[config.mk]
export PLATFORM = asap7
export DESIGN_NAME = node_gen2
export DESIGN_NICKNAME = d
export VERILOG_FILES = /design/src/rtl/node_gen2.sv
export SDC_FILE = /design/constraint.sdc
export NUM_CORES = 1
export LEC_CHECK = 0
export ABC_AREA = 1
export CORE_ASPECT_RATIO = 0.9
export CORE_MARGIN = 1
export CORE_UTILIZATION = 35
export CORNER = BC
export CTS_CLUSTER_SIZE = 28
export DETAILED_ROUTE_END_ITERATION = 12
export DONT_BUFFER_PORTS = 1
export GPL_ROUTABILITY_DRIVEN = 0
export HOLD_SLACK_MARGIN = 3.0
export MAX_ROUTING_LAYER = M5
export PLACE_DENSITY = 0.54
export SETUP_SLACK_MARGIN = 10.0
export SLEW_MARGIN = 40
export SYNTH_ARGS = -nofsm -noshare
export SYNTH_HDL_FRONTEND = slang
export SYNTH_SLANG_ARGS = --single-unit
[constraint.sdc]
# times in ps, capacitances in fF
create_clock -name clock -period 602 [get_ports clock]
set_input_delay 30.1 -clock clock [delete_from_list [all_inputs] [get_ports clock]]
set_output_delay 30.1 -clock clock [all_outputs]
set_load 3 [all_outputs]
[src/rtl/node_gen2.sv]
// node_gen2: NoC endpoint that queues host packets, serialises them into flits toward a router, and reassembles inbound flits into a receive queue.
// Ports:
//   clock, reset             : single clock, synchronous active-high reset
//   pkt_in, pkt_in_avail     : host packet write into the DEPTH-entry transmit FIFO
//   cQ_full, cQ_count        : transmit FIFO status
//   pkt_out, pkt_out_avail,
//   pkt_out_ready            : head of the OUT_DEPTH-entry receive queue, valid/ready drain
//   free_outbound, put_outbound,
//   payload_outbound         : outbound flit link, MSB flit first
//   free_inbound, put_inbound,
//   payload_inbound          : inbound flit link, gaps allowed inside a packet
//   protocol_err             : sticky, a packet-start flit arrived while not permitted
module node_gen2 #(
  parameter int PKT_W     = 32,
  parameter int FLIT_W    = 8,
  parameter int DEPTH     = 4,
  parameter int OUT_DEPTH = 2
) (
  input  logic                         clock,
  input  logic                         reset,
  input  logic [PKT_W-1:0]             pkt_in,
  input  logic                         pkt_in_avail,
  output logic                         cQ_full,
  output logic [$clog2(DEPTH+1)-1:0]   cQ_count,
  output logic [PKT_W-1:0]             pkt_out,
  output logic                         pkt_out_avail,
  input  logic                         pkt_out_ready,
  input  logic                         free_outbound,
  output logic                         put_outbound,
  output logic [FLIT_W-1:0]            payload_outbound,
  output logic                         free_inbound,
  input  logic                         put_inbound,
  input  logic [FLIT_W-1:0]            payload_inbound,
  output logic                         protocol_err
);
  localparam int N  = PKT_W / FLIT_W;
  localparam int CW = $clog2(DEPTH + 1);
  localparam int PW = DEPTH > 1 ? $clog2(DEPTH) : 1;
  localparam int NW = $clog2(N);
  localparam int RW = $clog2(OUT_DEPTH + 1);
  localparam int AW = PKT_W - FLIT_W;
  if (PKT_W % FLIT_W != 0 || PKT_W / FLIT_W < 2) begin : g_bad_width
    $error("node_gen2: PKT_W must be a multiple of FLIT_W with at least two flits");
  end
  if (DEPTH < 1 || OUT_DEPTH < 1) begin : g_bad_depth
    $error("node_gen2: DEPTH and OUT_DEPTH must be at least 1");
  end
  typedef enum logic {IDLE, SEND} tx_state_t;
  tx_state_t        state;
  logic [PKT_W-1:0] mem [DEPTH];
  logic [PW-1:0]    wr_ptr, rd_ptr;
  logic [PKT_W-1:0] sr;
  logic [NW-1:0]    c;
  logic             push, pop;
  assign cQ_full = cQ_count == CW'(DEPTH);
  assign push    = pkt_in_avail && !cQ_full;
  // put_outbound still high means the last flit just left; holding off one
  // cycle guarantees the idle gap between consecutive packets.
  assign pop     = state == IDLE && !put_outbound && cQ_count != '0 && free_outbound;
  always_ff @(posedge clock)
    if (push) mem[wr_ptr] <= pkt_in;
  always_ff @(posedge clock) begin
    if (reset) begin
      wr_ptr           <= '0;
      rd_ptr           <= '0;
      cQ_count         <= '0;
      state            <= IDLE;
      sr               <= '0;
      c                <= '0;
      put_outbound     <= 1'b0;
      payload_outbound <= '0;
    end else begin
      if (push) wr_ptr <= wr_ptr == PW'(DEPTH-1) ? '0 : wr_ptr + PW'(1);
      if (pop) rd_ptr <= rd_ptr == PW'(DEPTH-1) ? '0 : rd_ptr + PW'(1);
      cQ_count <= cQ_count + CW'(push) - CW'(pop);
      if (state == SEND) begin
        payload_outbound <= sr[PKT_W-1 -: FLIT_W];
        sr               <= sr << FLIT_W;
        c                <= c + NW'(1);
        if (c == NW'(N-1)) begin
          state <= IDLE;
          c     <= '0;
        end
      end else if (pop) begin
        payload_outbound <= mem[rd_ptr][PKT_W-1 -: FLIT_W];
        sr               <= mem[rd_ptr] << FLIT_W;
        put_outbound     <= 1'b1;
        c                <= NW'(1);
        state            <= SEND;
      end else begin
        put_outbound <= 1'b0;
      end
    end
  end
  logic [AW-1:0]    shreg;
  logic [NW-1:0]    rx_cnt, rx_cnt_n;
  logic [RW-1:0]    rx_count, rx_count_n, widx;
  logic [PKT_W-1:0] q [OUT_DEPTH];
  logic             bad, acc, done, rpop;
  assign pkt_out = q[0];
  always_comb begin
    bad        = put_inbound && rx_cnt == '0 && !free_inbound;
    acc        = put_inbound && !bad;
    done       = acc && rx_cnt == NW'(N-1);
    rpop       = pkt_out_avail && pkt_out_ready;
    rx_cnt_n   = done ? '0 : acc ? rx_cnt + NW'(1) : rx_cnt;
    rx_count_n = rx_count + RW'(done) - RW'(rpop);
    widx       = rx_count - RW'(rpop);
  end
  always_ff @(posedge clock) begin
    if (reset) begin
      rx_cnt        <= '0;
      rx_count      <= '0;
      shreg         <= '0;
      free_inbound  <= 1'b1;
      protocol_err  <= 1'b0;
      pkt_out_avail <= 1'b0;
    end else begin
      rx_cnt        <= rx_cnt_n;
      rx_count      <= rx_count_n;
      if (acc) shreg <= AW'({shreg, payload_inbound});
      if (bad) protocol_err <= 1'b1;
      free_inbound  <= rx_cnt_n == '0 && rx_count_n < RW'(OUT_DEPTH);
      pkt_out_avail <= rx_count_n != '0;
    end
  end
  // Receive queue is a shift array so the head is always a plain register.
  for (genvar i = 0; i < OUT_DEPTH; i++) begin : g_q
    logic [PKT_W-1:0] above;
    if (i < OUT_DEPTH - 1) begin : g_mid
      assign above = q[i+1];
    end else begin : g_tail
      assign above = '0;
    end
    always_ff @(posedge clock)
      if (reset) q[i] <= '0;
      else if (done && widx == RW'(i)) q[i] <= {shreg, payload_inbound};
      else if (rpop) q[i] <= above;
  end
endmodule

=== Yosys cells after proc, flatten, opt, wreduce, memory -nomap -nowiden ===
Memory sizes are Yosys's and may differ from the RTL's. A register that Yosys moved wholly into a read port is not among the register bits.
Cells that the tools add are included.

* Bits of input ports: 46
* Logic and storage cells: 96
* Bits in writable memories: 192
* Output and inout bits: 48
* Bits in registers: 74
* Memories: 2

* Bitwise operators: 5
* Order comparisons: 1
* Add/subtract/negate cells: 9
* Equal/unequal tests: 6
* Multiplexer cells: 37
* Reduce and logical (&&, ||, !) cells: 22

{| class="wikitable"
|+ Memory list
! memory !! words !! width !! rd ports !! clocked after Yosys merged registers in !! wr ports !! line !! RTL
|-
| mem || 4 || 32 || 1 || 1 || 1 || 50 || <nowiki>logic [PKT_W-1:0] mem [DEPTH];</nowiki>
|-
| q || 2 || 32 || 2 || 0 || 2 || 98 || <nowiki>logic [PKT_W-1:0] q [OUT_DEPTH];</nowiki>
|}

{| class="wikitable"
|+ Operators with widths
! kind !! count
|-
| $mux 32 || 6
|-
| $mux 1 || 20
|-
| $mux 2 || 9
|-
| $mux 8 || 2
|-
| $logic_and 1x1->1 || 12
|-
| $add 2x1->2 const B || 4
|-
| $eq 2x2->1 const B || 4
|-
| $logic_not 2->1 || 3
|-
| $logic_not 1->1 || 4
|-
| $or 1x1->1 || 4
|-
| $reduce_bool 2->1 || 2
|-
| $sub 2x1->2 || 2
|-
| $add 3x1->3 || 1
|-
| $eq 3x3->1 const B || 1
|-
| $reduce_bool 3->1 || 1
|-
| $sub 3x1->3 || 1
|-
| $add 2x1->2 || 1
|-
| $eq 2x1->1 const B || 1
|-
| $lt 2x2->1 const B || 1
|-
| $not 1->1 || 1
|}

=== Longest topological paths before layout ===
Gate-level depths: netlist (run 1).

* Word-level depth: 12
* Gate-level depth with buffers: 10
* Depth with buffers taken out: 9

=== Worst setup path before layout (run 1) ===
No wires, ideal clock.

* Path type: flip-flop to flip-flop
* From: reg cQ_count[1]
* To: reg cQ_count[1]
* Period minus slack after synthesis: 215.2 ps
* Setup time: 15.0 ps
* Arrival time: 200.2 ps
* Buffers on the path: 0
* Setup slack: 386.8 ps
* Stages on the path, launching flop included: 9
* Data required time: 587.0 ps
* Cell sequence: DFFHQNx1 NAND2x2 NOR2x1 NOR2x2 NAND2x2 INVx1 OA21x2 FAx1 NOR2x1

* Cells in the longest elaborated chain, start to end: 5
* Elaborated cells on any way between the ends: 8
* Classes of those cells: add/sub (2); eq/ne (1); reduce/logical (5)

{| class="wikitable"
|+ Ends and longest elaborated chain
! what !! line !! RTL
|-
| from (decl) || 24 || <nowiki>output logic [$clog2(DEPTH+1)-1:0] cQ_count,</nowiki>
|-
| from (signal assigned) || 75 || <nowiki>cQ_count <= cQ_count + CW'(push) - CW'(pop);</nowiki>
|-
| $eq 3x3->1 || 55 || <nowiki>assign cQ_full = cQ_count == CW'(DEPTH);</nowiki>
|-
| $logic_not 1->1 || 56 || <nowiki>assign push = pkt_in_avail && !cQ_full;</nowiki>
|-
| $logic_and 1x1->1 || 56 ||
|-
| $add 3x1->3 || 75 ||
|-
| $sub 3x1->3 (*) || 75 ||
|}

Every way passes the cells marked *; elsewhere a longest branch is shown, timed or not.
A chain may end at the register's enable or synchronous reset.

=== Worst setup path in the final report (run 1) ===
* From: reg cQ_count[1]
* To: mem mem[3][3]

* Cells in the longest elaborated chain, start to end: 5

{| class="wikitable"
|+ Ends and longest elaborated chain
! what !! line !! RTL
|-
| $eq 3x3->1 || 55 ||
|-
| $logic_not 1->1 || 56 ||
|-
| $logic_and 1x1->1 || 56 ||
|-
| $mux 1 || 61 || <nowiki>if (push) mem[wr_ptr] <= pkt_in;</nowiki>
|-
| $mux 1 (not written as such) || 61 ||
|-
| to (decl) || 50 ||
|}

No other way between the ends.

==> reports/metrics.csv, run 1 <==
metric;value;unit
status;finished, final reports clean;
largest net degree at the start of global routing;55;
gr usage total;9.09;%
worst-margin pin slew;186;ps
Wirelength per Cell;2.08;µm
DRC;0;
Leakage;125;nW
top cell type's share of synthesized area;42.3;%
CTS Buf Count;16;
Worst-Skew Late Latency;65;ps
CTS tree;built;
PwrDens;12900;nW/µm²
Synth Register Bits;268;
commonest cells after routing, fill and taps aside;DFFHQNx1 (267), BUFx2 (226), AO21x1 (193);
arrival time worst endpoint;369;ps
total power;2.70;mW
grt peak-use layer;M2;
CP Class;flip-flop to flip-flop;
vias in the first global route;10800;
RSZ-0062 raised after global routing;false;
Fill cells;2507;
Layout Skew;5.66;ps
via count;11300;
slew margin rel.;42.0;%
WL final;3.58;mm
GRT Residual Overflow;0;
Initial DRC Count;205;
CP endpoint kind;flip-flop;
worst hold path class;primary input to flip-flop;
sequential fraction of the synthesis area;42.3;%
Detailed Routing Iterations Pass 1;6;
full die area;624;µm²
first-pass GRT wire length;5.66;mm
ANT cells;0;
Die Height;23.8;µm
Synth area leaders;DFFHQNx1 (42%), AO21x1 (9.2%), NAND3x1 (8.7%), AOI21x1 (8.5%), NOR2x1 (7.5%);
Yosys cell types;27;
Final setup viols;0;
pre-CTS WS;290;ps
Area Overhead vs Synth;13.6;%
fmax;3190;MHz
Synthesized Nets;1418;
Setup Fix Bufs, Post-CTS;0;
Clock Root Buffer;BUFx8;
WP data required;657;ps
Startpoint Class;flip-flop;
Initial Util;35.4;%
final setup margin;288;ps
grt M3 use;15.1;%
Cell Rows;80;
share of cells above drive strength 1;24.2;%
Top Ports;94;
PortBufs;0;
Routed Antenna Nets;0;
core box area;521;µm²
post-synthesis cell area;185;µm²
Reg area;78.2;µm²
most common cell after layout, fill and taps aside;DFFHQNx1;
peak supply drop;3.42;mV
syn_area_per_cell;0.135;µm²
Ys Warns;1;
fin. max-slew vios;0;
GR Util M2;15.8;%
vias per cell;6.59;
CTS sink cnt;268;
post-DP HPWL;2.23;mm
Die W;26.2;µm
Final TNS setup;0;ps
multi-input logic area;92.0;µm²
fin nets;1594;
worst-path fanout max;46;
Final Critical Period;314;ps
GR M4 Demand/Resource;1.55;%
clock buffer depth;3;
top cell type by total area after synthesis;DFFHQNx1;
Tcrit/Tclk final;52.1;%
# resized after CTS;0;
CTS clk-pin slew, worst paths;13;ps
H-tree depth;1;
Fin. Hold Viols;0;
Gate Count Post-Synth;1371;
maxcap violations;0;
## registers in the layout, summed over array words and instances, names as in the netlist, 3 cells and up, named ones only
| name | cells |
|---|---|
| sr | 24 |
| mem | 128 |
| cQ_count | 3 |
| payload_outbound | 8 |
| shreg | 24 |
| q | 64 |
## per-stage QoR
stage / instances / instance area [µm²] / utilization, % / hold slack (ps)
6_report: 1716 / 210 / 40.2 / 7.06
5_1_grt: 1716 / 210 / 40.2 / 3.72
4_1_cts: 1706 / 208 / 39.8 / 3.06
3_5_place_dp: 1460 / 186 / 35.6 / 34.1
3_3_place_gp: 1449 / 182 / 34.9 / 34.0
2_1_floorplan: 1371 / 185 / - / 32.9
## Yosys cell counts
cell,number
FAx1,1
NAND2x1,131
OA211x2,2
OR2x2,8
NOR2x1,158
NAND2x2,23
DFFHQNx1,268
AND3x1,7
XNOR2x2,1
AND2x2,3
NAND3x1,100
AOI21x1,135
NOR2x2,10
NOR3x1,1
AOI22x1,1
BUFx2,55
INVx3,2
BUFx4f,2
OA21x2,43
BUFx5,1
INVx2,3
OAI21x1,53
AO21x1,194
BUFx12f,2
BUFx6f,12
BUFx3,21
INVx1,134
## worst max-delay path, cell delays in order (launching register included)
cell and delay [ps]:
DFFHQNx1 60, NAND2x2 15, OAI21x1 45, NOR2x2 81, BUFx3 51, NOR2x1 12, AO21x1 13, BUFx2 13
## final cells by class
type / count / share of cell area [%]
clock buffers: 25 / 2.88
clock inverters: 2 / 0.0834
inverters: 139 / 2.96
multi-input cells: 871 / 43.8
flip-flops and latches: 268 / 37.3
well taps: 160 / 2.22
repair buffers: 251 / 10.8
## cells by family after synthesis
logic type	share of synthesized area (%)
and+or+nand+nor	25.9
xor gates and xnor gates	0.0868
DFF	42.3
AOI/OAI and AO/OA	23.6
buffers and inverters	7.93
adders and majority gates	0.111
## power by group
group	internal, mW	switching (mW)	total, mW	leakage, nW
clock	0.277	0.243	0.520	6.00
sequential	1.06	0.173	1.23	42.4
combinational	0.453	0.497	0.950	76.8
total	1.79	0.913	2.70	125
## routing by layer
| layer | wire [µm] | up-vias |
|---|---|---|
| M2 | 1490 | 6155 |
| M5 | 109 | 0 |
| M4 | 173 | 75 |
| M6 | 0 | 0 |
| M7 | 0 | - |
| M1 | - | 4777 |
| M3 | 1810 | 293 |
## path summary, 6_finish.rpt
check,from,end,slack [ps],cells past startpoint
max,cQ_count[1]$_SDFF_PP0_,mem[3][3]$_DFFE_PP_,288,7
min,pkt_in[25],mem[3][25]$_DFFE_PP_,7,4
max reg2reg,cQ_count[1]$_SDFF_PP0_,mem[3][3]$_DFFE_PP_,288,7
min reg2reg,shreg[7]$_SDFFE_PP0P_,shreg[7]$_SDFFE_PP0P_,36,1
## repair_timing
| item | in CTS | in global routing |
|---|---|---|
| setup endpoints to repair | 0 | 0 |
| hold endpoints to repair | 199 | 12 |
| hold buffers | 219 | 4 |
No activity file was read; power rests on OpenSTA's default activity.
==> inputs of run 2 (changes only) <==
--- a/config.mk
+++ b/config.mk
@@ -16,7 +16,7 @@
 export GPL_ROUTABILITY_DRIVEN = 0
 export HOLD_SLACK_MARGIN = 3.0
 export MAX_ROUTING_LAYER = M5
-export PLACE_DENSITY = 0.54
+export PLACE_DENSITY = 0.56
 export SETUP_SLACK_MARGIN = 10.0
 export SLEW_MARGIN = 40
 export SYNTH_ARGS = -nofsm -noshare
==> constraint.sdc (replaced) <==
# times in ps, capacitances in fF
create_clock -name clock -period 280 [get_ports clock]
set_input_delay 14 -clock clock [delete_from_list [all_inputs] [get_ports clock]]
set_output_delay 14 -clock clock [all_outputs]
set_load 3 [all_outputs]
==> run 2 against run 1 <==
Against the previous run:
- critical path depth is 2 higher
- design area is 2.1% higher
- fmax is 28% higher
- highest routed layer unchanged
==> reports/metrics.csv, run 2 (synthesis gave the netlist of run 1 again) <==
metric;value;unit;change
Worst Hold Path Cells;5;;+1
CP Class;flip-flop to flip-flop;;
Top Ports;94;;unchanged
ANT cells;0;;unchanged
core box area;521;µm²;unchanged
Startpoint Class;flip-flop;;
Initial Util;35.4;%;unchanged
worst-margin pin slew;162;ps;-23.7 ps
Final Critical Period;246;ps;-68.0 ps
Tcrit/Tclk final;87.8;%;+36 points
peak supply drop;7.31;mV;+110%
fin. max-slew vios;0;;unchanged
Fin. Hold Viols;0;;unchanged
Cell Rows;80;;unchanged
Worst-Skew Late Latency;69;ps;+4 ps
Die Height;23.8;µm;unchanged
Reg area;78.2;µm²;unchanged
Leakage;127;nW;+1.4%
vias per cell;6.44;;-2.2%
WL final;3.55;mm;-0.70%
commonest cells after routing, fill and taps aside;BUFx2 (313), DFFHQNx1 (267), AO21x1 (194);;
Layout Skew;6.18;ps;+0.520 ps
largest net degree at the start of global routing;65;;+18%
Fill cells;2552;;+1.8%
Routed Antenna Nets;0;;unchanged
multi-input logic area;92.0;µm²;about the same
maxcap violations;0;;unchanged
Crit Reg-Reg Endpoint;q[0][4]$_DFFE_PP_;;
CTS Buf Count;16;;unchanged
CTS sink cnt;268;;unchanged
CTS clk-pin slew, worst paths;13;ps;about the same
PortBufs;0;;unchanged
first-pass GRT wire length;5.69;mm;+0.62%
GRT Residual Overflow;0;;unchanged
worst hold path class;primary input to flip-flop;;
worst-path fanout max;16;;-65%
Worst Hold Path EP;cQ_count[2]$_SDFF_PP0_;;
share of cells above drive strength 1;28.5;%;+4.3 points
Final TNS setup;0;ps;unchanged
vias in the first global route;11200;;+4.1%
gr usage total;9.08;%;-0.012 points
status;finished, final reports clean;;
Initial DRC Count;189;;-7.8%
H-tree depth;1;;unchanged
max reg flops;128;;unchanged
WP data required;338;ps;-319 ps
CP endpoint kind;flip-flop;;
final setup margin;34.1;ps;-254 ps
Area Overhead vs Synth;16.0;%;
Top reg by flops;mem;;
reg2reg setup slack;34;ps;-254 ps
Wirelength per Cell;1.96;µm;-5.9%
most common cell after layout, fill and taps aside;BUFx2;;
via count;11700;;+3.2%
Clock Root Buffer;BUFx8;;
arrival time worst endpoint;304;ps;-65 ps
Final setup viols;0;;unchanged
post-DP HPWL;2.30;mm;+3.2%
DRC;0;;unchanged
Worst R2R Path Depth;9;;+2
slew margin rel.;49.4;%;+7.4 points
RSZ-0062 raised after global routing;false;;
biggest regs;mem x128, q x64;;
Detailed Routing Iterations Pass 1;4;;-2
PwrDens;27100;nW/µm²;+110%
hold path startpoint;reset;;
Die W;26.2;µm;unchanged
r2r startpoint;rx_cnt[0]$_SDFF_PP0_;;
fin nets;1689;;+6.0%
clock buffer depth;3;;unchanged
pre-CTS WS;44.2;ps;-246 ps
fmax;4070;MHz;+28%
full die area;624;µm²;unchanged
CTS tree;built;;
## run 2: cell count changes in the layout (fill, tap and decap cells not counted)
| cell | before | now |
|---|---|---|
| AO21x1 | 193 | 194 |
| AO21x2 | 1 | 0 |
| BUFx12 | 2 | 1 |
| BUFx12f | 3 | 2 |
| BUFx16f | 28 | 13 |
| BUFx2 | 226 | 313 |
| BUFx3 | 10 | 16 |
| BUFx6f | 1 | 16 |
| CKINVDCx12 | 0 | 1 |
| INVx6 | 0 | 1 |
| INVx8 | 0 | 1 |
## run 2: power breakdown
| group | switching, mW | internal, mW |
|---|---|---|
| sequential | 0.366 | 2.28 |
| combinational | 1.08 | 0.993 |
| clock | 0.541 | 0.547 |
## run 2: how the worst max path moves through the flow
stage	end	start	slack [ps]
after CTS	q[0][0]$_DFFE_PP_	rx_cnt[0]$_SDFF_PP0_	38
after floorplan	cQ_count[1]$_SDFF_PP0_	cQ_count[1]$_SDFF_PP0_	65
after global placement	cQ_count[1]$_SDFF_PP0_	cQ_count[1]$_SDFF_PP0_	47
after detailed placement	cQ_count[1]$_SDFF_PP0_	cQ_count[1]$_SDFF_PP0_	44
after global routing	q[0][4]$_DFFE_PP_	rx_cnt[0]$_SDFF_PP0_	26
final	q[0][4]$_DFFE_PP_	rx_cnt[0]$_SDFF_PP0_	34
## run 2: stage by stage
stage	power (mW)	hold slack [ps]	utilization (%)	instance area [µm²]	std cells
finish	5.81	3.96	41.1	214	1810
floorplan	4.36	16.8	-	185	1371
detailed placement	4.49	18.0	35.4	185	1470
global placement	4.48	17.9	35.4	185	1470
global route	6.01	3.61	41.1	214	1810
CTS	5.84	-23.4	40.8	213	1797
## run 2: repair_timing
item / in CTS / in global routing
gates resized for setup: 0 / 0
setup endpoints to repair: 0 / 0
hold buffers: 301 / 11
setup buffers: 0 / 0
endpoints found under the hold margin: 217 / 40
## run 2: layout make-up
class | count | share of cell area [%]
tap | 160 | 2.18
inverter | 139 | 2.90
clock buffer | 21 | 2.50
clock inverter | 5 | 0.381
sequential | 268 | 36.5
multi-input combinational | 871 | 42.9
timing repair buffer | 346 | 12.6
## run 2: critical path: stages (launching register included)
cell and delay (ps):
DFFHQNx1 58, NOR2x2 17, NAND2x2 12, BUFx2 21
NOR2x2 13, AOI21x1 29, BUFx3 35, NAND2x1 14
NAND3x1 16, BUFx2 15
## run 2: layer usage
| metal | global-route usage (%) | vias to the layer above | routed length [µm] |
|---|---|---|---|
| M6 | - | 0 | 0 |
| M3 | 14.8 | 307 | 1780 |
| M1 | - | 4966 | - |
| M5 | 1.08 | 0 | 78 |
| M2 | 16.2 | 6319 | 1500 |
| M4 | 1.62 | 70 | 188 |
| M7 | - | - | 0 |
==> inputs of run 3 (changes only) <==
--- a/config.mk
+++ b/config.mk
@@ -10,6 +10,7 @@
 export CORE_MARGIN = 1
 export CORE_UTILIZATION = 35
 export CORNER = BC
+export CTS_BUF_LIST = BUFx8_ASAP7_75t_R
 export CTS_CLUSTER_SIZE = 28
 export DETAILED_ROUTE_END_ITERATION = 12
 export DONT_BUFFER_PORTS = 1
==> constraint.sdc (replaced) <==
# times in ps, capacitances in fF
create_clock -name clock -period 280 [get_ports clock]
set_input_delay 0 -clock clock [delete_from_list [all_inputs] [get_ports clock]]
set_output_delay 0 -clock clock [all_outputs]
set_load 3 [all_outputs]
==> run 3 against run 2 <==
Against the previous run:
- design area rose by 1.8%
- largest power group unchanged
- fmax fell by 0.99%
- global-route usage rose by 0.11 points
- die area did not move
==> reports/metrics.csv, run 3 (synthesis gave the netlist of run 1 again) <==
metric;value;unit;change
Area Overhead vs Synth;18.0;%;
WL final;3.57;mm;+0.68%
Worst-Skew Late Latency;62;ps;-7 ps
PortBufs;0;;unchanged
largest net degree at the start of global routing;65;;unchanged
Top Ports;94;;unchanged
vias per cell;6.36;;-1.3%
Final Critical Period;248;ps;+2.46 ps
maxcap violations;0;;unchanged
post-DP HPWL;2.28;mm;-0.49%
GRT Residual Overflow;0;;unchanged
Detailed Routing Iterations Pass 1;4;;unchanged
clock buffer depth;3;;unchanged
Final setup viols;0;;unchanged
Routed Antenna Nets;0;;unchanged
status;finished, final reports clean;;
worst hold path class;primary input to flip-flop;;
multi-input logic area;92.0;µm²;unchanged
CTS clk-pin slew, worst paths;11;ps;-2 ps
CP Class;flip-flop to flip-flop;;
Initial Util;35.4;%;unchanged
Fin. Hold Viols;0;;unchanged
peak supply drop;6.64;mV;-9.3%
first-pass GRT wire length;5.75;mm;+0.98%
Reg area;78.2;µm²;unchanged
Fill cells;2581;;+1.1%
CTS sink cnt;268;;unchanged
biggest regs;mem x128, q x64;;
Layout Skew;4.46;ps;-1.72 ps
Placed Instances;1472;;+0.14%
fin. max-slew vios;0;;unchanged
Startpoint Class;flip-flop;;
vias in the first global route;11400;;+1.2%
CTS tree;built;;
Tcrit/Tclk final;88.7;%;+0.88 points
Die Height;23.8;µm;unchanged
Wirelength per Cell;1.91;µm;-2.7%
commonest cells after routing, fill and taps aside;BUFx2 (348), DFFHQNx1 (267), AO21x1 (194);;
CP endpoint kind;flip-flop;;
Finished Layout Cells;1873;;+3.5%
Cell Rows;80;;unchanged
full die area;624;µm²;unchanged
slew margin rel.;36.2;%;-13 points
Initial DRC Count;123;;-35%
gr usage total;9.19;%;+0.11 points
Final TNS setup;0;ps;unchanged
core box area;521;µm²;unchanged
via count;11900;;+2.1%
most common cell after layout, fill and taps aside;BUFx2;;
fin nets;1744;;+3.3%
fmax;4030;MHz;-0.99%
WP data required;337;ps;-2 ps
Leakage;129;nW;+1.5%
ANT cells;0;;unchanged
RSZ-0062 raised after global routing;false;;
post-layout instance area;218;µm²;+1.8%
share of cells above drive strength 1;30.5;%;+2.0 points
worst-margin pin slew;204;ps;+42.4 ps
DRC;0;;unchanged
Clock Root Buffer;BUFx8;;
max reg flops;128;;unchanged
H-tree depth;2;;+1
arrival time worst endpoint;305;ps;about the same
PwrDens;27100;nW/µm²;-0.21%
CTS Buf Count;34;;+18
Die W;26.2;µm;unchanged
Post-DP Area;185;µm²;+0.13%
worst-path fanout max;32;;+16
# resized after CTS;0;;unchanged
Top reg by flops;mem;;
[run 3: changes by cell type in the layout (fill, tap and decap cells not counted), moves of 2 or more]
cell / previous run / this run
BUFx8: 3 / 40
BUFx16f: 13 / 0
BUFx12f: 2 / 0
BUFx2: 313 / 348
BUFx4f: 3 / 0
INVx4: 0 / 2
INVx1: 133 / 143
[run 3: final cells by class]
cell class,count,area share (%)
Inverter,139,2.85
Sequential cell,268,35.9
Clock inverter,13,0.314
Timing Repair Buffer,383,13.5
Clock buffer,39,3.13
Multi-Input combinational cell,871,42.2
Tap cell,160,2.14
[run 3: where the power goes]
group | leakage, nW | total, mW | internal (mW) | switching [mW]
clock | 6.28 | 1.17 | 0.641 | 0.527
sequential | 42.4 | 2.65 | 2.29 | 0.368
combinational | 80.1 | 2.08 | 1.00 | 1.08
total | 129 | 5.90 | 3.93 | 1.97
[run 3: final timing paths]
path	from	end	slack [ps]	cells after the start
hold reg to reg	sr[31]$_SDFFE_PP0P_	payload_outbound[7]$_SDFFE_PP0P_	46	3
setup / recovery	rx_count[1]$_SDFF_PP0_	q[1][6]$_SDFFCE_PP0P_	32	8
setup reg to reg	rx_count[1]$_SDFF_PP0_	q[1][6]$_SDFFCE_PP0P_	32	8
hold / removal	pkt_in[3]	mem[0][3]$_DFFE_PP_	5	6
[run 3: layer usage]
metal  routed length [µm]  global-route usage, %  up-vias
M1                      -                      -     5084
M3                   1790                   14.9      320
M5                     83                   1.44        0
M7                      0                      -        -
M2                   1490                   15.9     6411
M4                    215                   1.99       96
M6                      0                      -        0
[run 3: through the flow]
step                      setup WS (ps)  hold WS, ps  power (mW)  utilization, %
final                              31.7         5.34        5.90            41.8
after global placement             45.6         3.90        4.48            35.5
after global routing               25.8         4.60        6.12            41.8
after detailed placement           43.2         4.00        4.49            35.5
after CTS                          36.5        -54.6        5.91            41.2
after floorplan                    64.8         2.79        4.36               -
[run 3: repair_timing]
item | CTS | global route
setup buffers | 0 | 0
hold buffers | 309 | 40
endpoints found under the hold margin | 221 | 75
[run 3: worst max-delay path, cell delays in order (launching register included)]
cell and delay, ps:
DFFHQNx1 59, INVx1 20, NAND3x1 17, AOI21x1 14
BUFx3 46, NAND3x1 24, BUFx2 19, NAND2x1 6
BUFx2 13
